The PDK used here is IHP SG13G2 with a modified .lib file: the timing, capacitance and power values were changed, while the .lef, .gds and wire RC files are unchanged. All results below are for the modified .lib, and differ from what the original PDK gives.

--- config.mk ---
export PLATFORM = ihp-sg13g2
export DESIGN_NAME = fetch_unit_flat
export DESIGN_NICKNAME = d
export VERILOG_FILES = /design/src/rtl/fetch_unit_pkg.sv /design/src/rtl/fetch_unit_if.sv /design/src/rtl/fetch_pc_reg.sv /design/src/rtl/fetch_unit.sv /design/src/flat_wrapper.sv
export SDC_FILE = /design/constraint.sdc
export NUM_CORES = 1
export LEC_CHECK = 0
export BUFFER_PORTS_ARGS = -buffer_cell sg13g2_buf_4
export CORE_UTILIZATION = 55
export DETAILED_ROUTE_END_ITERATION = 16
export LIB_FILES = /design/modified/sg13g2_stdcell_typ_1p20V_25C.lib
export PLACE_DENSITY = 0.8
export SLEW_MARGIN = 0
export SYNTH_ARGS = -nofsm -noshare
export SYNTH_HDL_FRONTEND = slang
export SYNTH_SLANG_ARGS = --single-unit
--- constraint.sdc ---
create_clock -name clk -period 2.8 [get_ports clk]
set_clock_uncertainty 0.2 [all_clocks]
set_input_delay 0.28 -clock clk [delete_from_list [all_inputs] [get_ports clk]]
set_output_delay 0.28 -clock clk [all_outputs]
set_load 0.05 [all_outputs]
--- src/rtl/fetch_unit_pkg.sv ---
// Shared definitions for the instruction-fetch stage: FSM encoding,
// NOP word, word size and a word-alignment helper.
package fetch_unit_pkg;

    typedef enum logic [1:0] {
        IDLE  = 2'd0,
        FETCH = 2'd1,
        HOLD  = 2'd2
    } fetch_state_t;

    localparam logic [31:0] NOP_WORD   = 32'h0000_0000;
    localparam logic [31:0] WORD_BYTES = 32'd4;

    function automatic logic [31:0] word_align(input logic [31:0] addr);
        return {addr[31:2], 2'b00};
    endfunction

endpackage

--- src/rtl/fetch_unit_if.sv ---
// Instruction-memory read handshake: request/address out, ready strobe
// and read data back.
interface fetch_unit_if;
    logic        req;
    logic [31:0] addr;
    logic        ready;
    logic [31:0] rdata;

    modport master (output req, output addr, input ready, input rdata);
    modport slave  (input req, input addr, output ready, output rdata);
endinterface

--- src/rtl/fetch_pc_reg.sv ---
// Program counter with reset value, sequential increment and a
// branch-over-jump redirect mux.
module fetch_pc_reg
    import fetch_unit_pkg::*;
#(
    parameter logic [31:0] RESET_PC = 32'h0000_0000
) (
    input  logic        clk,
    input  logic        rst_n,
    input  logic        i_inc,
    input  logic        i_branch_taken,
    input  logic [31:0] i_branch_target,
    input  logic        i_jump,
    input  logic [31:0] i_jump_target,
    output logic        o_redirect,
    output logic [31:0] o_pc,
    output logic [31:0] o_pc_plus4
);

    logic [31:0] r_pc;
    logic [31:0] w_target;

    assign o_redirect = i_branch_taken | i_jump;
    assign w_target   = i_branch_taken ? word_align(i_branch_target)
                                       : word_align(i_jump_target);

    // 32-bit modulo add: the top word wraps to address zero
    assign o_pc_plus4 = r_pc + WORD_BYTES;
    assign o_pc       = r_pc;

    always_ff @(posedge clk) begin
        if (!rst_n) begin
            r_pc <= word_align(RESET_PC);
        end else if (o_redirect) begin
            r_pc <= w_target;
        end else if (i_inc) begin
            r_pc <= o_pc_plus4;
        end
    end

endmodule

--- src/rtl/fetch_unit.sv ---
// Instruction-fetch stage: PC sequencing, imem handshake, one-entry
// pending buffer for stalled returns, and registered IF/ID outputs.
module fetch_unit
    import fetch_unit_pkg::*;
#(
    parameter logic [31:0] RESET_PC = 32'h0000_0000
) (
    input  logic              clk,
    input  logic              rst_n,
    input  logic              stall,
    input  logic              branch_taken,
    input  logic [31:0]       branch_target,
    input  logic              jump,
    input  logic [31:0]       jump_target,
    fetch_unit_if.master      imem,
    output logic [31:0]       pc_4,
    output logic [31:0]       instruction,
    output logic              if_id_enable
);

    fetch_state_t r_state, w_state_next;

    logic        r_squash,    w_squash_next;
    logic [31:0] r_old_addr,  w_old_addr_next;
    logic        r_buf_valid, w_buf_valid_next;
    logic [31:0] r_buf_pc4,   w_buf_pc4_next;
    logic [31:0] r_buf_instr, w_buf_instr_next;
    logic [31:0] r_pc4,       w_pc4_next;
    logic [31:0] r_instr,     w_instr_next;
    logic        r_bubble,    w_bubble_next;

    logic        w_inc;
    logic        w_redirect;
    logic [31:0] w_pc;
    logic [31:0] w_pc_plus4;

    fetch_pc_reg #(
        .RESET_PC (RESET_PC)
    ) u_pc_reg (
        .clk             (clk),
        .rst_n           (rst_n),
        .i_inc           (w_inc),
        .i_branch_taken  (branch_taken),
        .i_branch_target (branch_target),
        .i_jump          (jump),
        .i_jump_target   (jump_target),
        .o_redirect      (w_redirect),
        .o_pc            (w_pc),
        .o_pc_plus4      (w_pc_plus4)
    );

    // A squashed request keeps its original address on the bus until
    // memory answers it; the new PC is issued the cycle after.
    assign imem.req     = (r_state == FETCH);
    assign imem.addr    = r_squash ? r_old_addr : w_pc;
    assign pc_4         = r_pc4;
    assign instruction  = r_instr;
    assign if_id_enable = r_bubble;

    always_ff @(posedge clk) begin
        if (!rst_n) begin
            r_state <= IDLE;
        end else begin
            r_state <= w_state_next;
        end
    end

    always_comb begin
        w_state_next     = r_state;
        w_squash_next    = r_squash;
        w_old_addr_next  = r_old_addr;
        w_buf_valid_next = r_buf_valid;
        w_buf_pc4_next   = r_buf_pc4;
        w_buf_instr_next = r_buf_instr;
        w_pc4_next       = r_pc4;
        w_instr_next     = r_instr;
        w_bubble_next    = r_bubble;
        w_inc            = 1'b0;

        case (r_state)
            IDLE: begin
                w_state_next = FETCH;
            end
            FETCH: begin
                if (imem.ready) begin
                    if (r_squash) begin
                        w_squash_next = 1'b0;
                        if (!stall) begin
                            w_bubble_next = 1'b1;
                        end
                    end else if (!stall) begin
                        w_pc4_next    = w_pc_plus4;
                        w_instr_next  = imem.rdata;
                        w_bubble_next = 1'b0;
                        w_inc         = 1'b1;
                    end else begin
                        w_buf_valid_next = 1'b1;
                        w_buf_pc4_next   = w_pc_plus4;
                        w_buf_instr_next = imem.rdata;
                        w_inc            = 1'b1;
                        w_state_next     = HOLD;
                    end
                end else if (!stall) begin
                    w_bubble_next = 1'b1;
                end
            end
            HOLD: begin
                if (!stall) begin
                    if (r_buf_valid) begin
                        w_pc4_next    = r_buf_pc4;
                        w_instr_next  = r_buf_instr;
                        w_bubble_next = 1'b0;
                    end
                    w_buf_valid_next = 1'b0;
                    w_state_next     = FETCH;
                end
            end
            default: begin
                w_state_next = IDLE;
            end
        endcase

        // Redirect overrides stall and any return arriving this cycle
        if (w_redirect) begin
            w_state_next     = FETCH;
            w_buf_valid_next = 1'b0;
            w_bubble_next    = 1'b1;
            w_inc            = 1'b0;
            w_squash_next    = (r_state == FETCH) && !imem.ready;
            w_old_addr_next  = r_squash ? r_old_addr : w_pc;
        end
    end

    always_ff @(posedge clk) begin
        if (!rst_n) begin
            r_squash    <= 1'b0;
            r_old_addr  <= 32'h0000_0000;
            r_buf_valid <= 1'b0;
            r_buf_pc4   <= 32'h0000_0000;
            r_buf_instr <= NOP_WORD;
            r_pc4       <= 32'h0000_0000;
            r_instr     <= NOP_WORD;
            r_bubble    <= 1'b1;
        end else begin
            r_squash    <= w_squash_next;
            r_old_addr  <= w_old_addr_next;
            r_buf_valid <= w_buf_valid_next;
            r_buf_pc4   <= w_buf_pc4_next;
            r_buf_instr <= w_buf_instr_next;
            r_pc4       <= w_pc4_next;
            r_instr     <= w_instr_next;
            r_bubble    <= w_bubble_next;
        end
    end

endmodule

--- src/flat_wrapper.sv ---
// flat-port wrapper written by rule: the top's interface ports become plain ports
module fetch_unit_flat import fetch_unit_pkg::*;
#(
    parameter logic [31:0] RESET_PC = 32'h0000_0000
)
  (clk, rst_n, stall, branch_taken, branch_target, jump, jump_target, pc_4, instruction, if_id_enable, imem_req, imem_addr, imem_ready, imem_rdata);
  fetch_unit_if imem_i ();
  input  logic clk;
  input  logic rst_n;
  input  logic stall;
  input  logic branch_taken;
  input  logic [31:0] branch_target;
  input  logic jump;
  input  logic [31:0] jump_target;
  output logic [31:0] pc_4;
  output logic [31:0] instruction;
  output logic if_id_enable;
  output wire logic [$bits(imem_i.req)-1:0] imem_req;
  output wire logic [$bits(imem_i.addr)-1:0] imem_addr;
  input wire logic [$bits(imem_i.ready)-1:0] imem_ready;
  input wire logic [$bits(imem_i.rdata)-1:0] imem_rdata;
  assign imem_req = imem_i.req;
  assign imem_addr = imem_i.addr;
  assign imem_i.ready = imem_ready;
  assign imem_i.rdata = imem_rdata;
  fetch_unit #(.RESET_PC(RESET_PC)) u_core (.clk(clk), .rst_n(rst_n), .stall(stall), .branch_taken(branch_taken), .branch_target(branch_target), .jump(jump), .jump_target(jump_target), .imem(imem_i), .pc_4(pc_4), .instruction(instruction), .if_id_enable(if_id_enable));
endmodule
--- ihp-sg13g2_excerpts/config.mk ---
# Some lines of ihp-sg13g2/config.mk
# The design's config.mk overrides what is set with ?=.
export DONT_USE_CELLS += \
sg13g2_lgcp_1 \
sg13g2_sighold \
sg13g2_slgcp_1 \
sg13g2_dfrbp_2
export IO_PLACER_V ?= Metal2
export IO_PLACER_H ?= Metal3
export MIN_ROUTING_LAYER    ?= Metal2
export MAX_ROUTING_LAYER    ?= Metal5
--- ihp-sg13g2_excerpts/tech.lef ---
# Some lines of ihp-sg13g2/lef/sg13g2_tech.lef
LAYER Metal2
  TYPE ROUTING ;
  DIRECTION VERTICAL ;
  PITCH 0.48 ;
  WIDTH 0.20 ;
END Metal2
LAYER Metal3
  TYPE ROUTING ;
  DIRECTION HORIZONTAL ;
  PITCH 0.42 ;
  WIDTH 0.20 ;
END Metal3
LAYER Metal4
  TYPE ROUTING ;
  DIRECTION VERTICAL ;
  PITCH 0.48 ;
  WIDTH 0.20 ;
END Metal4
LAYER Metal5
  TYPE ROUTING ;
  DIRECTION HORIZONTAL ;
  PITCH 0.42 ;
  WIDTH 0.20 ;
END Metal5
# Some lines of ihp-sg13g2/lef/sg13g2_stdcell.lef
SITE CoreSite
  CLASS CORE ;
  SIZE 0.48 BY 3.78 ;
END CoreSite
--- ihp-sg13g2_excerpts/setRC.tcl ---
# Some lines of ihp-sg13g2/setRC.tcl
# kohm/um and pF/um, for estimates until the routed wires are extracted.
set_layer_rc -layer Metal2 -resistance 2.53519E-03 -capacitance 1.69121E-04
set_layer_rc -layer Metal3 -resistance 1.54329E-03 -capacitance 1.82832E-04
set_layer_rc -layer Metal4 -resistance 6.31424E-04 -capacitance 1.66454E-04
set_layer_rc -layer Metal5 -resistance 6.84051E-04 -capacitance 8.57431E-05
set_wire_rc -signal -resistance 2.07259E-03 -capacitance 1.73072E-04
set_wire_rc -clock -resistance 2.48603E-03 -capacitance 1.44812E-04
--- ihp-sg13g2_excerpts/modified/cells.lib ---
/* modified .lib (not the original values) */
/* Excerpt of the modified library that the flow read. It holds, for a selection of cell families,
   the type with the most total area after synthesis of the first run. Some cells of the worst setup
   path after layout of the first run are included. Delay tables are given for some arcs of that
   path, cut to the rows and columns near its slews and loads. Further tables are examples, with
   their first few index points only. Everything else is left out. */
/* /design/modified/sg13g2_stdcell_typ_1p20V_25C.lib (modified) */
library (sg13g2_stdcell_typ_1p20V_25C) {
  delay_model : table_lookup;
  capacitive_load_unit (1,pf);
  leakage_power_unit : "1pW";
  time_unit : "1ns";
  voltage_unit : "1V";
  nom_voltage : 1.2;
  power_lut_template (POWER_7x7ds1) {
    variable_1 : input_transition_time;
    variable_2 : total_output_net_capacitance;
  }
  lu_table_template (TIMING_DELAY_7x7ds1) {
    variable_1 : input_net_transition;
    variable_2 : total_output_net_capacitance;
  }
  power_lut_template (passive_POWER_7x1ds1) {
    variable_1 : input_transition_time;
  }
  cell (sg13g2_a21oi_1) {
    area : 9.072;
    cell_leakage_power : 267.876;
    pin (Y) {
      direction : "output";
      function : "!((A1*A2)+B1)";
      max_capacitance : 0.3;
      timing () {
        related_pin : "A1";
        timing_sense : negative_unate;
        timing_type : combinational;
        cell_rise (TIMING_DELAY_7x7ds1) {
          index_1 ("0.0186, 0.0966");
          index_2 ("0.001, 0.0234, 0.039");
          values ( \
            "0.0258006, 0.0982867, 0.147805", \
            "0.0399563, 0.116139, 0.16589" \
          );
        }
      }
    }
    pin (A1) {
      direction : "input";
      capacitance : 0.00352629;
    }
    pin (A2) {
      direction : "input";
      capacitance : 0.0035679;
    }
    pin (B1) {
      direction : "input";
      capacitance : 0.0033676;
    }
  }
  cell (sg13g2_and2_1) {
    area : 9.072;
    cell_leakage_power : 233.937;
    pin (X) {
      direction : "output";
      function : "(A*B)";
      max_capacitance : 0.3;
      timing () {
        related_pin : "A";
        timing_sense : positive_unate;
        timing_type : combinational;
        cell_rise (TIMING_DELAY_7x7ds1) {
          index_1 ("0.0186, 0.0966, 0.174");
          index_2 ("0.001, 0.0234");
          values ( \
            "0.0437563, 0.0891541", \
            "0.0650016, 0.111042", \
            "0.0789433, 0.125529" \
          );
        }
      }
    }
    pin (A) {
      direction : "input";
      capacitance : 0.00213575;
    }
    pin (B) {
      direction : "input";
      capacitance : 0.00213034;
    }
  }
  cell (sg13g2_buf_1) {
    area : 7.2576;
    cell_leakage_power : 164.372;
    pin (X) {
      direction : "output";
      function : "A";
      max_capacitance : 0.3;
      timing () {
        related_pin : "A";
        timing_sense : positive_unate;
        timing_type : combinational;
        cell_rise (TIMING_DELAY_7x7ds1) {
          index_1 ("0.0186, 0.0966, 0.174");
          index_2 ("0.001, 0.0234, 0.039, 0.0648");
          values ( \
            "0.0283295, 0.0657295, 0.0905679, 0.131567", \
            "0.0472954, 0.08506, 0.109939, 0.150873", \
            "0.0591592, 0.097344, 0.122176, 0.163179" \
          );
        }
      }
    }
    pin (A) {
      direction : "input";
      capacitance : 0.00201442;
    }
  }
  cell (sg13g2_dfrbpq_1) {
    area : 48.9888;
    cell_leakage_power : 689.197;
    pin (Q) {
      direction : "output";
      function : "IQ";
      max_capacitance : 0.3;
      timing () {
        related_pin : "CLK";
        timing_sense : non_unate;
        timing_type : rising_edge;
        cell_fall (TIMING_DELAY_7x7ds1) {
          index_1 ("0.0186, 0.0966, 0.174");
          index_2 ("0.0234, 0.039");
          values ( \
            "0.196571, 0.229107", \
            "0.232042, 0.264707", \
            "0.255781, 0.28841" \
          );
        }
      }
    }
    pin (CLK) {
      direction : "input";
      capacitance : 0.0026312;
      internal_power () {
        rise_power (passive_POWER_7x1ds1) {
          index_1 ("0.0186, 0.0966");
          values ( \
            "0.0131457, 0.012686" \
          );
        }
      }
    }
    pin (D) {
      direction : "input";
      capacitance : 0.00134864;
    }
    pin (RESET_B) {
      direction : "input";
      capacitance : 0.00483233;
    }
    ff (IQ,IQN) {
      clear : "RESET_B'";
      clocked_on : "CLK";
      next_state : "D";
    }
  }
  cell (sg13g2_inv_1) {
    area : 5.4432;
    cell_leakage_power : 71.1936;
    pin (Y) {
      direction : "output";
      function : "!(A)";
      max_capacitance : 0.3;
    }
    pin (A) {
      direction : "input";
      capacitance : 0.00326889;
    }
  }
  cell (sg13g2_inv_4) {
    area : 10.8864;
    pin (Y) {
      direction : "output";
      function : "!(A)";
      max_capacitance : 1.2;
      timing () {
        related_pin : "A";
        timing_sense : negative_unate;
        timing_type : combinational;
        cell_rise (TIMING_DELAY_7x7ds1) {
          index_1 ("0.0186, 0.0966, 0.174");
          index_2 ("0.001, 0.0936");
          values ( \
            "0.0148719, 0.0751245", \
            "0.0276487, 0.112873", \
            "0.0337941, 0.142703" \
          );
        }
      }
    }
    pin (A) {
      direction : "input";
      capacitance : 0.0127921;
    }
  }
  cell (sg13g2_mux2_1) {
    area : 18.144;
    cell_leakage_power : 613.384;
    pin (X) {
      direction : "output";
      function : "(!S*A0)+(S*A1)";
      max_capacitance : 0.3;
      timing () {
        related_pin : "A0";
        timing_sense : positive_unate;
        timing_type : combinational;
        cell_rise (TIMING_DELAY_7x7ds1) {
          index_1 ("0.0186, 0.0966, 0.174");
          index_2 ("0.001, 0.0234");
          values ( \
            "0.0396589, 0.0751092", \
            "0.0574862, 0.0931036", \
            "0.0696176, 0.105683" \
          );
        }
      }
      internal_power () {
        related_pin : "S";
        rise_power (POWER_7x7ds1) {
          index_1 ("0.0186, 0.0966");
          index_2 ("0.001, 0.0234, 0.039");
          values ( \
            "0.0100752, 0.0104977, 0.0105282", \
            "0.00997383, 0.0103749, 0.0104397" \
          );
        }
      }
    }
    pin (A0) {
      direction : "input";
      capacitance : 0.00314202;
    }
    pin (A1) {
      direction : "input";
      capacitance : 0.00325961;
    }
    pin (S) {
      direction : "input";
      capacitance : 0.00570685;
    }
  }
  cell (sg13g2_nand2_1) {
    area : 7.2576;
    cell_leakage_power : 99.1196;
    pin (Y) {
      direction : "output";
      function : "!(A*B)";
      max_capacitance : 0.3;
      timing () {
        related_pin : "A";
        timing_sense : negative_unate;
        timing_type : combinational;
        cell_fall (TIMING_DELAY_7x7ds1) {
          index_1 ("0.0186, 0.0966");
          index_2 ("0.039, 0.0648");
          values ( \
            "0.148428, 0.231573", \
            "0.18184, 0.265111" \
          );
        }
      }
      internal_power () {
        related_pin : "B";
        rise_power (POWER_7x7ds1) {
          index_1 ("0.0186, 0.0966");
          index_2 ("0.001, 0.0234");
          values ( \
            "0.00224424, 0.00241398", \
            "0.00206872, 0.00225736" \
          );
        }
      }
    }
    pin (A) {
      direction : "input";
      capacitance : 0.00297251;
    }
    pin (B) {
      direction : "input";
      capacitance : 0.00306746;
    }
  }
  cell (sg13g2_nor2_1) {
    area : 7.2576;
    cell_leakage_power : 174.139;
    pin (Y) {
      direction : "output";
      function : "!(A+B)";
      max_capacitance : 0.3;
      timing () {
        related_pin : "B";
        timing_sense : negative_unate;
        timing_type : combinational;
        cell_rise (TIMING_DELAY_7x7ds1) {
          index_1 ("0.174, 0.3294");
          index_2 ("0.0234, 0.039, 0.0648");
          values ( \
            "0.132411, 0.18364, 0.266916", \
            "0.165125, 0.22165, 0.307574" \
          );
        }
      }
    }
    pin (A) {
      direction : "input";
      capacitance : 0.00328393;
    }
    pin (B) {
      direction : "input";
      capacitance : 0.00315258;
    }
  }
  cell (sg13g2_o21ai_1) {
    area : 9.072;
    cell_leakage_power : 269.743;
    pin (Y) {
      direction : "output";
      function : "!((A1+A2)*B1)";
      max_capacitance : 0.3;
      timing () {
        related_pin : "A1";
        timing_sense : negative_unate;
        timing_type : combinational;
        cell_rise (TIMING_DELAY_7x7ds1) {
          index_1 ("0.0186, 0.0966");
          index_2 ("0.001, 0.0234, 0.039");
          values ( \
            "0.0554784, 0.18561, 0.274717", \
            "0.0791391, 0.212507, 0.301848" \
          );
        }
      }
    }
    pin (A1) {
      direction : "input";
      capacitance : 0.00266352;
    }
    pin (A2) {
      direction : "input";
      capacitance : 0.00263907;
    }
    pin (B1) {
      direction : "input";
      capacitance : 0.00253561;
    }
  }
  cell (sg13g2_or4_1) {
    area : 14.5152;
    cell_leakage_power : 218.432;
    pin (X) {
      direction : "output";
      function : "(A+B+C+D)";
      max_capacitance : 0.3;
      timing () {
        related_pin : "A";
        timing_sense : positive_unate;
        timing_type : combinational;
        cell_rise (TIMING_DELAY_7x7ds1) {
          index_1 ("0.0186, 0.0966");
          index_2 ("0.001, 0.0234, 0.039");
          values ( \
            "0.0371525, 0.0754551, 0.0997568", \
            "0.0608465, 0.0990649, 0.123375" \
          );
        }
      }
    }
    pin (A) {
      direction : "input";
      capacitance : 0.00235494;
    }
    pin (B) {
      direction : "input";
      capacitance : 0.00227241;
    }
    pin (C) {
      direction : "input";
      capacitance : 0.00224259;
    }
    pin (D) {
      direction : "input";
      capacitance : 0.00216788;
    }
  }
  cell (sg13g2_tiehi) {
    area : 7.2576;
    cell_leakage_power : 83.0345;
    pin (L_HI) {
      direction : "output";
      function : "1";
    }
  }
  cell (sg13g2_xnor2_1) {
    area : 14.5152;
    cell_leakage_power : 366.162;
    pin (Y) {
      direction : "output";
      function : "!(A^B)";
      max_capacitance : 0.3;
      timing () {
        related_pin : "A";
        timing_sense : non_unate;
        timing_type : combinational;
        cell_rise (TIMING_DELAY_7x7ds1) {
          index_1 ("0.0186, 0.0966, 0.174");
          index_2 ("0.001, 0.0234, 0.039");
          values ( \
            "0.0375333, 0.128626, 0.190679", \
            "0.0565371, 0.150822, 0.213127", \
            "0.0683426, 0.169993, 0.232836" \
          );
        }
      }
    }
    pin (A) {
      direction : "input";
      capacitance : 0.00432878;
    }
    pin (B) {
      direction : "input";
      capacitance : 0.003918;
    }
  }
}
(results with the modified .lib)
==> Word-level counts from Yosys, hierarchy flattened <==
Cells that the tools add are included.
Widths: inputs -> output; s select.
{ "op_classes": {"addsub": 1, "n_eq_ne": 13, "mux": 40, "bitwise": 3, "reduce_logical": 15} }
{ "op_table": {"columns": ["op", "n"], "rows": [
  ["$mux 32", 14],
  ["$pmux 32 s2", 2],
  ["$add 32x3->32 const B", 1],
  ["$mux 1", 17],
  ["$reduce_and 4->1", 4],
  ["$mux 2", 4],
  ["$ne 2x2->1 const B", 4],
  ["$reduce_bool 2->1", 4],
  ["$ne 3x3->1 const B", 2],
  ["$pmux 2 s3", 1],
  ["$reduce_and 6->1", 1],
  ["$reduce_and 5->1", 1],
  ["$ne 2x1->1 const B", 2],
  ["$ne 4x3->1 const B", 1],
  ["$pmux 1 s2", 2],
  ["$ne 3x1->1 const B", 1],
  ["$ne 3x2->1 const B", 1],
  ["$eq 2x1->1 const B", 1],
  ["$eq 2x2->1 const B", 1],
  ["$logic_not 2->1", 1],
  ["$not 1->1", 2],
  ["$reduce_and 2->1", 1],
  ["$reduce_or 2->1", 1],
  ["$logic_and 1x1->1", 1],
  ["2 further kinds", 2]
]} }
{ "word_totals": {"register_bits": 197, "in_bits": 102, "output_inout_bits": 98, "wordCells": 83} }

==> Longest topological paths before layout <==
Gate-level depths: netlist of the first run.
{ "depth": {"ltp_word": 6, "depth_mapped": 11, "depth_no_buf": 6} }

==> Modules after synthesis <==
Synthesis of the first run repeated with hierarchy kept, for this count alone.
{ "unflattened": {"cells_unflattened": 1165, "hier_area_um2": 20290.1} }
{ "modules_own_cells": {"columns": ["mod", "instances", "cells_per_inst", "area_each_um2", "seq_area_each_um2"], "rows": [
  ["fetch_unit", 1, 783, 15382.5, 8083.2],
  ["fetch_pc_reg", 1, 382, 4907.6, 1469.7]
]} }

==> Worst setup path before layout of the first run <==
No wires, ideal clock.
{ "synth_path": {"path_type": "register -> register", "startpoint": "reg u_core.u_pc_reg.r_pc[22], in the netlist u_core.u_pc_reg.o_pc[22]", "endpoint": "reg u_core.u_pc_reg.r_pc[31], in the netlist u_core.u_pc_reg.o_pc[31]", "setup_time_ns": 0.117, "t_arrival_ns": 0.805, "required_ns": 2.483, "slack_ns": 1.677, "path_stages_with_launch": 7, "n_path_buf": 1, "period_less_slack_ns": 1.123, "path_cell_list": "dfrbpq_1 > buf_16 > nand4_1 > nor4_2 > nand4_1 > a21o_1 > a221oi_1"} }
{ "synth_between": {"elab_chain_len": 3} }
{ "synth_lines": {"columns": ["item", "line", "text"], "rows": [
  ["start: declaration", "fetch_pc_reg.sv:20", "logic [31:0] r_pc;"],
  ["start signal: assignment", "fetch_pc_reg.sv:33", "r_pc <= word_align(RESET_PC);"],
  ["start signal: assignment", "fetch_pc_reg.sv:35", "r_pc <= w_target;"],
  ["start signal: assignment", "fetch_pc_reg.sv:37", "r_pc <= o_pc_plus4;"],
  ["$add 32x3->32", "fetch_pc_reg.sv:28", "assign o_pc_plus4 = r_pc + WORD_BYTES;"],
  ["$mux 32", "fetch_pc_reg.sv:36", "end else if (i_inc) begin"],
  ["$mux 32", "fetch_pc_reg.sv:34", "end else if (o_redirect) begin"]
]} }
No other way between the ends. The select of a mux whose other input is x is not followed.
A chain may end at the register's enable or synchronous reset.

==> Worst setup path in the final report of the first run <==
{ "layout_path": {"startpoint": "reg u_core.r_state[1]", "endpoint": "reg u_core.r_buf_instr[17]"} }
{ "layout_between": {"elab_chain_len": 2} }
{ "layout_lines": {"columns": ["item", "line", "text"], "rows": [
  ["start: declaration", "fetch_unit.sv:21", "fetch_state_t r_state, w_state_next;"],
  ["start signal: assignment", "fetch_unit.sv:64", "r_state <= w_state_next;"],
  ["$eq 2x1->1", "fetch_unit.sv:80", "case (r_state)"],
  ["$reduce_and 4->1 (no line)", null, null],
  ["end signal: assignment", "fetch_unit.sv:149", "r_buf_instr <= w_buf_instr_next;"],
  ["end: declaration", "fetch_unit.sv:27", "logic [31:0] r_buf_instr, w_buf_instr_next;"]
]} }
No other way between the ends.

==> Cells and area after synthesis of the first run, for the excerpt's cell types <==
{ "synth_cells_by_type": {"columns": ["lib_cell", "n", "total_area_um2"], "rows": [
  ["dfrbpq_1", 191, 9356.9],
  ["mux2_1", 88, 1596.7],
  ["nand2_1", 136, 987.0],
  ["o21ai_1", 101, 916.3],
  ["a21oi_1", 92, 834.6],
  ["nor2_1", 114, 827.4],
  ["buf_1", 106, 769.3],
  ["and2_1", 48, 435.5],
  ["xnor2_1", 17, 246.8],
  ["inv_1", 23, 125.2],
  ["or4_1", 6, 87.1],
  ["inv_4", 1, 10.9],
  ["tiehi", 1, 7.3],
  ["other types (23)", 271, 3027.4],
  ["total", 1195, 19228.2]
]} }

==> Worst setup path after layout of the first run, arc by arc <==
Extracted parasitics: loads include the wires, and delays are computed at the effective capacitance, not at the whole load.
{ "layout_launch": {"path_type": "register -> register", "launch_clk_at_ns": 0.1826} }
{ "layout_arcs": {"columns": ["lib_cell", "arc", "edges", "wire_delay_in_ns", "input_transition_ns", "output_load_pF", "cell_delay_ns", "out_arrival_ns"], "rows": [
  ["dfrbpq_1", "CLK -> Q", "rise -> fall", 0.0000, 0.0152, 0.0242, 0.1966, 0.3792],
  ["nand2b_1", "A_N -> Y", "fall -> fall", 0.0002, 0.0753, 0.0296, 0.1641, 0.5434],
  ["inv_4", "A -> Y", "fall -> rise", 0.0004, 0.1412, 0.0068, 0.0373, 0.5811],
  ["nand2_1", "A -> Y", "rise -> fall", 0.0000, 0.0307, 0.0405, 0.1580, 0.7392],
  ["nor2_1", "B -> Y", "fall -> rise", 0.0006, 0.1894, 0.0291, 0.1544, 0.8941],
  ["buf_1", "A -> X", "rise -> rise", 0.0001, 0.1470, 0.0237, 0.0933, 0.9876],
  ["buf_1", "A -> X", "rise -> rise", 0.0003, 0.0589, 0.0436, 0.1070, 1.0949],
  ["buf_1", "A -> X", "rise -> rise", 0.0010, 0.1041, 0.0294, 0.0956, 1.1915],
  ["buf_1", "A -> X", "rise -> rise", 0.0004, 0.0718, 0.0257, 0.0823, 1.2742],
  ["buf_1", "A -> X", "rise -> rise", 0.0005, 0.0633, 0.0217, 0.0740, 1.3486],
  ["nand2_1", "B -> Y", "rise -> fall", 0.0001, 0.0547, 0.0053, 0.0517, 1.4004],
  ["a21oi_1", "A1 -> Y", "fall -> rise", 0.0000, 0.0348, 0.0041, 0.0389, 1.4393]
]} }
{ "layout_path_end": {"t_arrival_ns": 1.4394, "required_ns": 2.6747, "slack_ns": 1.2353} }

(results with the modified .lib)
==> results.md, run 1 <==
Outcome:
- The flow ran to the end, but the final reports show violations.
- The checks that failed: fanout limit.

Detailed routing:
- In the detailed route, the total length drawn on Metal3 is 17,300 um.
- The routed wire length is 42,600 um.
- Dividing the detail-routed wire length by the instance count gives 26.1 um.
- The total iterations of the first detailed-routing run is 4.
- The post-route antenna net violation count is 0.
- The iteration-0 DRC count of the detailed router is 477.
- In the routed design, unresolved DRC markers number 0.
- Detailed routing placed a total of 1940 um of wire on Metal4.
- In the routed layout, each cell is associated on average with a via count of 5.87.
- The Metal2 wire length is 23,300 um.
- The via total after detailed routing is 9,591.

Critical path:
- On the critical path the largest part of the delay comes from simple AND/OR/NAND/NOR gates.
- For this design, the slowest cell found on the critical path is sg13g2_dfrbpq_1.
- The biggest cell delay along the critical path is 0.20 ns.
- The type of element capturing the critical path is a flip-flop.
- The worst setup path is launched from a flip-flop.
- The most frequent cell on the critical path is sg13g2_buf_1.
- The buffer and inverter count on the worst path is 6.
- The classification of the worst setup path is reg -> reg.
- In this run the worst path has a maximum fanout of 8.
- Traced cell by cell, the critical path runs through nand2b_1 -> inv_4 -> nand2_1 -> nor2_1 -> buf_1 -> buf_1 -> buf_1 -> buf_1 -> buf_1 -> nand2_1 -> a21oi_1.
- For the worst setup path, the data arrival time is 1.44 ns.
- The worst path required time is 2.67 ns.

Synth:
- The sequential area share after synthesis is 48.7%.
- The number of warnings reported in the yosys synthesis log is 1.
- The number of synthesized register bits is 191.
- Counting every instance in the synthesized netlist gives 1,195.
- The commonest cells after synthesis are 191 x sg13g2_dfrbpq_1, 136 x sg13g2_nand2_1, 114 x sg13g2_nor2_1.
- The netlist area before placement is 19,200 sq um.
- For this run, the leading register cell type out of synthesis is sg13g2_dfrbpq_1.
- The top cell type by area accounts for 48.7% of the synthesized area.
- The leading cell type by number of instances after synthesis is sg13g2_dfrbpq_1.
- By area the synthesized netlist is led by sg13g2_dfrbpq_1 49%, sg13g2_mux2_1 8.3%, sg13g2_nand2_1 5.1%.
- The largest total area in the synthesized netlist belongs to sg13g2_dfrbpq_1.
- The post-synthesis area per instance is 16.1 sq um.
- Counting distinct cell types in the post-synthesis netlist gives 36.

Floorplanning:
- For this configuration, the core starts out at a cell density of 55.6%.
- 200 I/O pins were placed.
- The floorplan step defined a die boundary enclosing 49,300 sq um.
- The floorplan step set the die height to 222 um.
- The total number of tap cells is 0.
- The floorplan row count is 49.
- The core region is 34,600 sq um.
- The die extent in x is 222 um.

Job:
- The max-cap violation count is 0.

STA:
- The worst relative slew slack is 85.3%.
- The number of failing hold endpoints at the final stage is 0.
- For this run, the top clock speed supported by timing is 0.639 GHz.
- Setup violations remaining at the end of the flow were counted as 0.
- The final number of max-transition violations came to 0.
- The max-fanout violation count is 1.
- The minimum clock period after layout is 1.56 ns.
- Setup repair after global routing left no endpoint under its margin.
- The sum of negative setup slack is 0 ns.
- The final critical path takes up 55.9% of the cycle.
- The transition time of the tightest slew-check pin is 0.368 ns.

Clock network:
- In this run, CTS created clock tree buffers numbering 49.
- The tree is rooted in a sg13g2_buf_8.
- The CTS tree is done.
- Clock latency on the worst-skew pair, taken at its later pin, is 0.19 ns.
- The H-tree was split into 5 levels.
- Clock-pin slew was measured on the worst setup and hold paths at 0.02 ns.
- The clock sink count is 191.
- In this run the post-CTS setup repair buffer count came out at 0.
- In this run the deepest clock path goes through 3 buffers.
- The cts-stage hold buffer count is 14.
- After clock tree synthesis, the repair step resized 0 gates.

Pwr:
- For this design the static power due to leakage is 1170 nW.
- Across the VDD grid, the largest voltage drop is 0.00715 V.
- The power per cell area is 298 nW/um^2.

Layout:
- In the final design database the tool counted 1,737 nets.
- The combined area of the multi-input logic cells is 8580 sq um.
- Of the cells placed in the final design, the portion with a size suffix greater than 1 is 15.4%.
- The number of inserted filler cells in the final layout is 1,583.
- The area growth from synthesis to layout is 29.8%.
- Across the whole layout, storage elements account for 9360 sq um.
- The diode insertion count for antenna repair is 0.
- Summing all non-filler instances in the final layout gives an area of 25,000 sq um.

Global routing:
- Entering global routing, the biggest net connects 17 pins.
- The number of global-route vias before repair was 9,588.
- The aggregate global-route resource usage is 11.5%.
- For this run the aggregate overflow at the end of global routing stands at 0.
- The number of antenna violations at the first check in global routing is 0.
- The global-route wire length before repair is 66,500 um.

Placed design:
- The half-perimeter wire length after detailed placement is 33,400 um.
- The number of buffer cells added on primary ports is 193.
- The congestion estimate from routability-driven global placement came to 0.511.
- Summing all placed instances gives a cell area of 23,100 sq um.

Worst hold path:
- The worst hold path belongs to the class in -> reg.
==> cell families after synthesis <==
logic type      synth area share (%)
mux                             8.62
xor+xnor                        1.81
compound gates                  12.5
other cells                   0.0755
buf+inv                         6.65
simple gates                    21.7
flops                           48.7
==> metal layers <==
metal,part of all wire (%),track usage (%),vias up
Metal1,-,-,4946
Metal2,55,30.7,4334
Metal3,41,16.6,307
Metal4,4.6,0.0711,4
Metal5,0.023,0,-
==> final cells by class <==
cell class                 count  share of cell area, %
clock buffer                  50                   6.06
inverter                      24                  0.545
multi-input combinational    845                   34.4
sequential                   191                   37.5
tie                          193                   5.61
timing repair buffer         331                   15.9
==> sequential cells by signal (all words and copies together), names as in the netlist <==
name,cells
u_core.r_buf_instr,32
u_core.r_buf_pc4,30
u_core.if_id_enable,1
u_core.r_state,2
u_core.r_old_addr,32
u_core.u_pc_reg.o_pc,30
u_core.instruction,32
u_core.r_squash,1
u_core.pc_4,30
u_core.r_buf_valid,1
==> worst paths after layout <==
path / startpoint / endpoint / slack (ns) / cells after the start
hold reg to reg: u_core.r_old_addr[0] / u_core.r_old_addr[0] / 0.04 / 1
setup reg to reg: u_core.r_state[1] / u_core.r_buf_instr[17] / 1.24 / 11
hold / removal: imem_rdata[28] / u_core.r_buf_instr[28] / 0.01 / 3
setup / recovery: u_core.r_state[1] / u_core.r_buf_instr[17] / 1.24 / 11
==> worst reg2reg max path: stages (launching register included) <==
cell	delay [ns]
sg13g2_dfrbpq_1	0.20
sg13g2_nand2b_1	0.16
sg13g2_inv_4	0.04
sg13g2_nand2_1	0.16
sg13g2_nor2_1	0.15
sg13g2_buf_1	0.09
sg13g2_buf_1	0.11
sg13g2_buf_1	0.10
sg13g2_buf_1	0.08
sg13g2_buf_1	0.07
sg13g2_nand2_1	0.05
sg13g2_a21oi_1	0.04
==> cell usage in the layout, fill, tap and decap left out <==
cell                  Yosys  layout
sg13g2_or2_2              1       1
sg13g2_nand3_1           36      36
sg13g2_nor4_1             5       5
sg13g2_or3_1              3       3
sg13g2_o21ai_1          101     101
sg13g2_nand3b_1           3       3
sg13g2_nor2b_1            9       9
sg13g2_nor2_1           114     114
sg13g2_and3_1            13      13
sg13g2_and2_1            48      48
sg13g2_tielo              1       2
sg13g2_buf_8              1      33
sg13g2_a21o_1            17      17
sg13g2_nand4_1           15      15
sg13g2_nand2_1          136     136
sg13g2_or2_1              6       6
sg13g2_dfrbpq_1         191     191
sg13g2_mux2_2             3       3
sg13g2_xnor2_1           17      17
sg13g2_or4_1              6       6
sg13g2_dlygate4sd3_1      0      18
sg13g2_xor2_1             7       7
sg13g2_inv_4              1       1
sg13g2_buf_4              1     193
sg13g2_buf_16             3      16
sg13g2_a22oi_1           22      22
sg13g2_buf_2             22       1
sg13g2_nand2b_1           5       5
sg13g2_mux2_1            88      88
sg13g2_a21oi_1           92      92
sg13g2_nor4_2             3       3
sg13g2_tiehi              1     191
sg13g2_buf_1            106     120
sg13g2_nor3_1            72      72
sg13g2_and4_1             9       9
sg13g2_inv_1             23      23
sg13g2_a221oi_1          14      14
==> through the flow <==
step / hold slack, ns / cells / power (mW) / util, % / worst slack (ns)
3_5_place_dp: 0.0337 / 1566 / 5.30 / 66.9 / 1.13
5_1_grt: 0.00132 / 1634 / 7.63 / 72.1 / 1.12
6_report: 0.0113 / 1634 / 7.43 / 72.1 / 1.24
2_1_floorplan: 0.0191 / 1386 / 5.08 / - / 1.68
3_3_place_gp: 0.0268 / 1566 / 5.28 / 66.9 / 1.15
4_1_cts: 0.000110 / 1630 / 7.44 / 72.0 / 1.26
==> power by group <==
part           switching (mW)  total, mW  internal [mW]
Clock                   0.803       2.13           1.32
Combinational           0.394      0.668          0.273
Sequential             0.0604       4.63           4.57
(Power assumes the default switching activity.)
==> inputs of run 2 (changes only) <==
--- a/config.mk
+++ b/config.mk
@@ -6,10 +6,10 @@
 export NUM_CORES = 1
 export LEC_CHECK = 0
 export BUFFER_PORTS_ARGS = -buffer_cell sg13g2_buf_4
-export CORE_UTILIZATION = 55
+export CORE_UTILIZATION = 52
 export DETAILED_ROUTE_END_ITERATION = 16
 export LIB_FILES = /design/modified/sg13g2_stdcell_typ_1p20V_25C.lib
-export PLACE_DENSITY = 0.8
+export PLACE_DENSITY = 0.79
 export SLEW_MARGIN = 0
 export SYNTH_ARGS = -nofsm -noshare
 export SYNTH_HDL_FRONTEND = slang
==> constraint.sdc (replaced) <==
create_clock -name clk -period 1.4 [get_ports clk]
set_clock_uncertainty 0.2 [all_clocks]
set_input_delay 0.14 -clock clk [delete_from_list [all_inputs] [get_ports clk]]
set_output_delay 0.14 -clock clk [all_outputs]
set_load 0.05 [all_outputs]
(results with the modified .lib)
==> run 2 against run 1 <==
The run still ends with fanout limit unresolved. Critical path depth fell by 2. Clock-buffer cell count did not move. Hold slack improved by 0.0087 ns. First-iteration DRC count rose by 48%. Via count rose by 9.5%. Clock power rose by 100%. Sequential power rose by 100%. Worst setup slack got worse by 1.2 ns. Cell count rose by 8.3%.
==> results.md, run 2 (same netlist as run 1, synthesis figures left out) <==
Outcome:
- Outcome: complete, but fails checks (unchanged).
- Violated checks: fanout limit (unchanged).

STA:
- Setup repair after global routing missed its margin: false (unchanged).
- The setup violation total in the final timing report is 0 (unchanged).
- The final number of max-transition violations is 0 (unchanged).
- The number of failing hold endpoints at the final stage is 0 (unchanged).
- The transition time of the tightest slew-check pin is 0.265 ns (was 0.368 ns).
- Of the available clock period, the critical path in the final layout requires 97.0%.
- The worst path in the final design needs a cycle of 1.36 ns, including I/O delays and setup.
- The sum of negative setup slack is 0 ns (unchanged).
- The maximum frequency from static timing analysis is 0.736 GHz.
- The max-fanout violation count is 1 (unchanged).
- The worst relative slew slack is 89.4% (was 85.3%).

Layout:
- The post-route standard cell area excluding fillers is 26,700 sq um (was 25,000 sq um).
- The proportion of layout cells with a drive suffix above 1 is 15.2% (was 15.4%).
- Most used cells in the layout excluding fill and tap cells: 195 x sg13g2_buf_4, 191 x sg13g2_dfrbpq_1, 191 x sg13g2_tiehi (was 193 x sg13g2_buf_4, 191 x sg13g2_dfrbpq_1, 191 x sg13g2_tiehi).
- The diode insertion count for antenna repair was 0 (unchanged).
- The most common cell after layout, fill and taps aside is sg13g2_buf_4 (unchanged).
- The number of nets at the end of the flow is 1,873 (was 1,737).
- The synthesis-to-layout area growth is 39.1% (was 29.8%).

Placed design:
- The half-perimeter wire length after detailed placement is 34,500 um (was 33,400 um).
- The standard cell area after detailed placement came to 23,500 sq um (was 23,100 sq um).
- The placer's final routability congestion estimate was 0.498 (was 0.511).
- The number of buffer cells added on primary ports was 193 (unchanged).

Critical path:
- The reg-to-reg critical path startpoint was u_core.u_pc_reg.o_pc[26] (was u_core.r_state[1]).
- The highest fanout seen on the critical path was 8 (unchanged).
- The type of element capturing the critical path is a flip-flop (unchanged).
- The classification of the worst setup path is in -> reg (was reg -> reg).
- The setup slack of the worst register-to-register path is 0.05 ns (was 1.24 ns).
- The worst path arrival time is 1.24 ns (was 1.44 ns).
- The end of the worst register-to-register path was u_core.u_pc_reg.o_pc[30] (was u_core.r_buf_instr[17]).
- The worst path required time is 1.28 ns (was 2.67 ns).
- The startpoint kind of the worst setup timing path is a primary input (was flip-flop).
- The worst reg2reg path depth is 6 (was 11).

Clock network:
- The clock sink count is 191 (unchanged).
- The register clock-pin slew on the reported worst setup and hold paths was 0.02 ns (about the same).
- The clock buffer count from CTS is 49 (unchanged).
- The latest clock arrival within the worst-skew pair came to 0.19 ns (about the same).
- The CTS tree is done (unchanged).
- The level count of the clock H-tree is 5 (unchanged).
- The clock tree buffer depth came to 3 (unchanged).
- The buffer cell driving the clock tree root is sg13g2_buf_8 (unchanged).

Detailed routing:
- The routed wire length is 47,200 um (was 42,600 um).
- The routed length per instance came to 26.7 um (was 26.1 um).
- The total iterations of the first detailed-routing run came to 5 (was 4).
- The via total after detailed routing is 10,500 (was 9,591).
- The iteration-0 DRC count of the detailed router came to 706 (was 477).
- The post-route antenna net violation count is 0 (unchanged).
- The number of vias per cell after detailed routing is 5.94 (was 5.87).
- The routed wire length on Metal3 is 18,300 um (was 17,300 um).
- The Metal2 wire length came to 25,600 um (was 23,300 um).
- The remaining routing DRC violations was 0 (unchanged).
- The wire length on Metal4 is 3240 um (was 1940 um).

Global routing:
- The number of antenna violations at the first check in global routing is 0 (unchanged).
- The number of global-route vias before repair is 10,500 (was 9,588).
- The maximum number of pins on one net before global-route repair is 17 (unchanged).
- The global-route wire length before repair came to 73,200 um (was 66,500 um).
- The total global routing overflow is 0 (unchanged).
- The aggregate global-route resource usage is 12.0% (was 11.5%).

Floorplanning:
- The vertical extent of the die is 227 um (was 222 um).
- The core footprint is 36,300 sq um (was 34,600 sq um).
- The die extent in x is 227 um (was 222 um).
- The floorplan row count is 50 (was 49).
- The boundary pin count is 200 (unchanged).
- The effective utilization at floorplan is 53.0% (was 55.6%).
- The area enclosed by the die boundary is 51,700 sq um (was 49,300 sq um).
- The total number of tap cells was 0 (unchanged).

Pwr:
- The power per cell area is 563 nW/um^2 (was 298 nW/um^2).
- The worst supply voltage drop on vdd came to 0.00933 V (was 0.00715 V).
- The standby leakage power came to 1220 nW (was 1170 nW).

Worst hold path:
- The endpoint of the worst hold path was u_core.u_pc_reg.o_pc[8] (was u_core.r_buf_instr[28]).
- The type of the tightest min-delay check is in -> reg (unchanged).
- The origin of the worst min-delay path is branch_target[8] (was imem_rdata[28]).
- The hold-critical path depth came to 5 (was 3).

Job:
- The max-cap violation count is 0 (unchanged).
## run 2: repair_timing
| item | in CTS | in global routing |
|---|---|---|
| hold endpoints to repair | 112 | 0 |
| gates resized for setup | 0 | 4 |
| setup buffers | 0 | 3 |
| hold buffers | 101 | 0 |
| setup endpoints to repair | 0 | 10 |
## run 2: worst max-delay path, stage by stage
cell and delay, ns:
sg13g2_dlygate4sd3_1 0.20, sg13g2_buf_4 0.07, sg13g2_nor2b_2 0.10, sg13g2_buf_1 0.11
sg13g2_a22oi_1 0.06, sg13g2_dlygate4sd3_1 0.23, sg13g2_o21ai_1 0.03, sg13g2_and3_1 0.09
sg13g2_dlygate4sd3_1 0.21
## run 2: per-stage QoR
step	power (mW)	setup slack, ns	hold WS, ns	std cells	util [%]
after CTS	15.1	0.00937	0.00463	1767	73.6
final	15.1	0.0418	0.0199	1770	73.7
after global placement	10.6	0.156	0.0267	1616	64.9
after detailed placement	10.6	0.111	0.0339	1616	64.9
after global routing	15.5	0.00368	0.0121	1770	73.7
after floorplan	10.2	0.277	0.0156	1386	-
## run 2: layout make-up
class	count	area [sq um]
fill	1601	9550
sequential	191	9360
multi-input combinational	845	8590
timing repair buffer	467	5740
clock buffer	50	1510
tie	193	1400
inverter	24	136
## run 2: layer usage
| metal | part of all wire (%) | global-route usage (%) | vias up |
|---|---|---|---|
| Metal5 | 0.13 | 0 | - |
| Metal3 | 39 | 16.7 | 451 |
| Metal2 | 54 | 32.6 | 4841 |
| Metal4 | 6.9 | 0.575 | 6 |
| Metal1 | - | - | 5207 |
## run 2: worst max-delay path by stage
stage | endpoint | cells after the start | slack [ns] | startpoint
finish | u_core.u_pc_reg.o_pc[10] | 9 | 0.04 | jump
global placement | u_core.instruction[10] | 7 | 0.16 | u_core.r_state[1]
global route | u_core.u_pc_reg.o_pc[10] | 9 | 0.004 | u_core.r_state[1]
floorplan | u_core.u_pc_reg.o_pc[31] | 6 | 0.28 | u_core.u_pc_reg.o_pc[22]
detailed placement | u_core.instruction[9] | 7 | 0.11 | u_core.r_state[1]
CTS | u_core.u_pc_reg.o_pc[18] | 10 | 0.009 | jump
## run 2: power by group
| part | switching, mW | internal, mW | total (mW) |
|---|---|---|---|
| Clock | 1.62 | 2.65 | 4.27 |
| Combinational | 0.871 | 0.677 | 1.55 |
| Sequential | 0.0956 | 9.14 | 9.24 |
| Total | 2.59 | 12.5 | 15.1 |
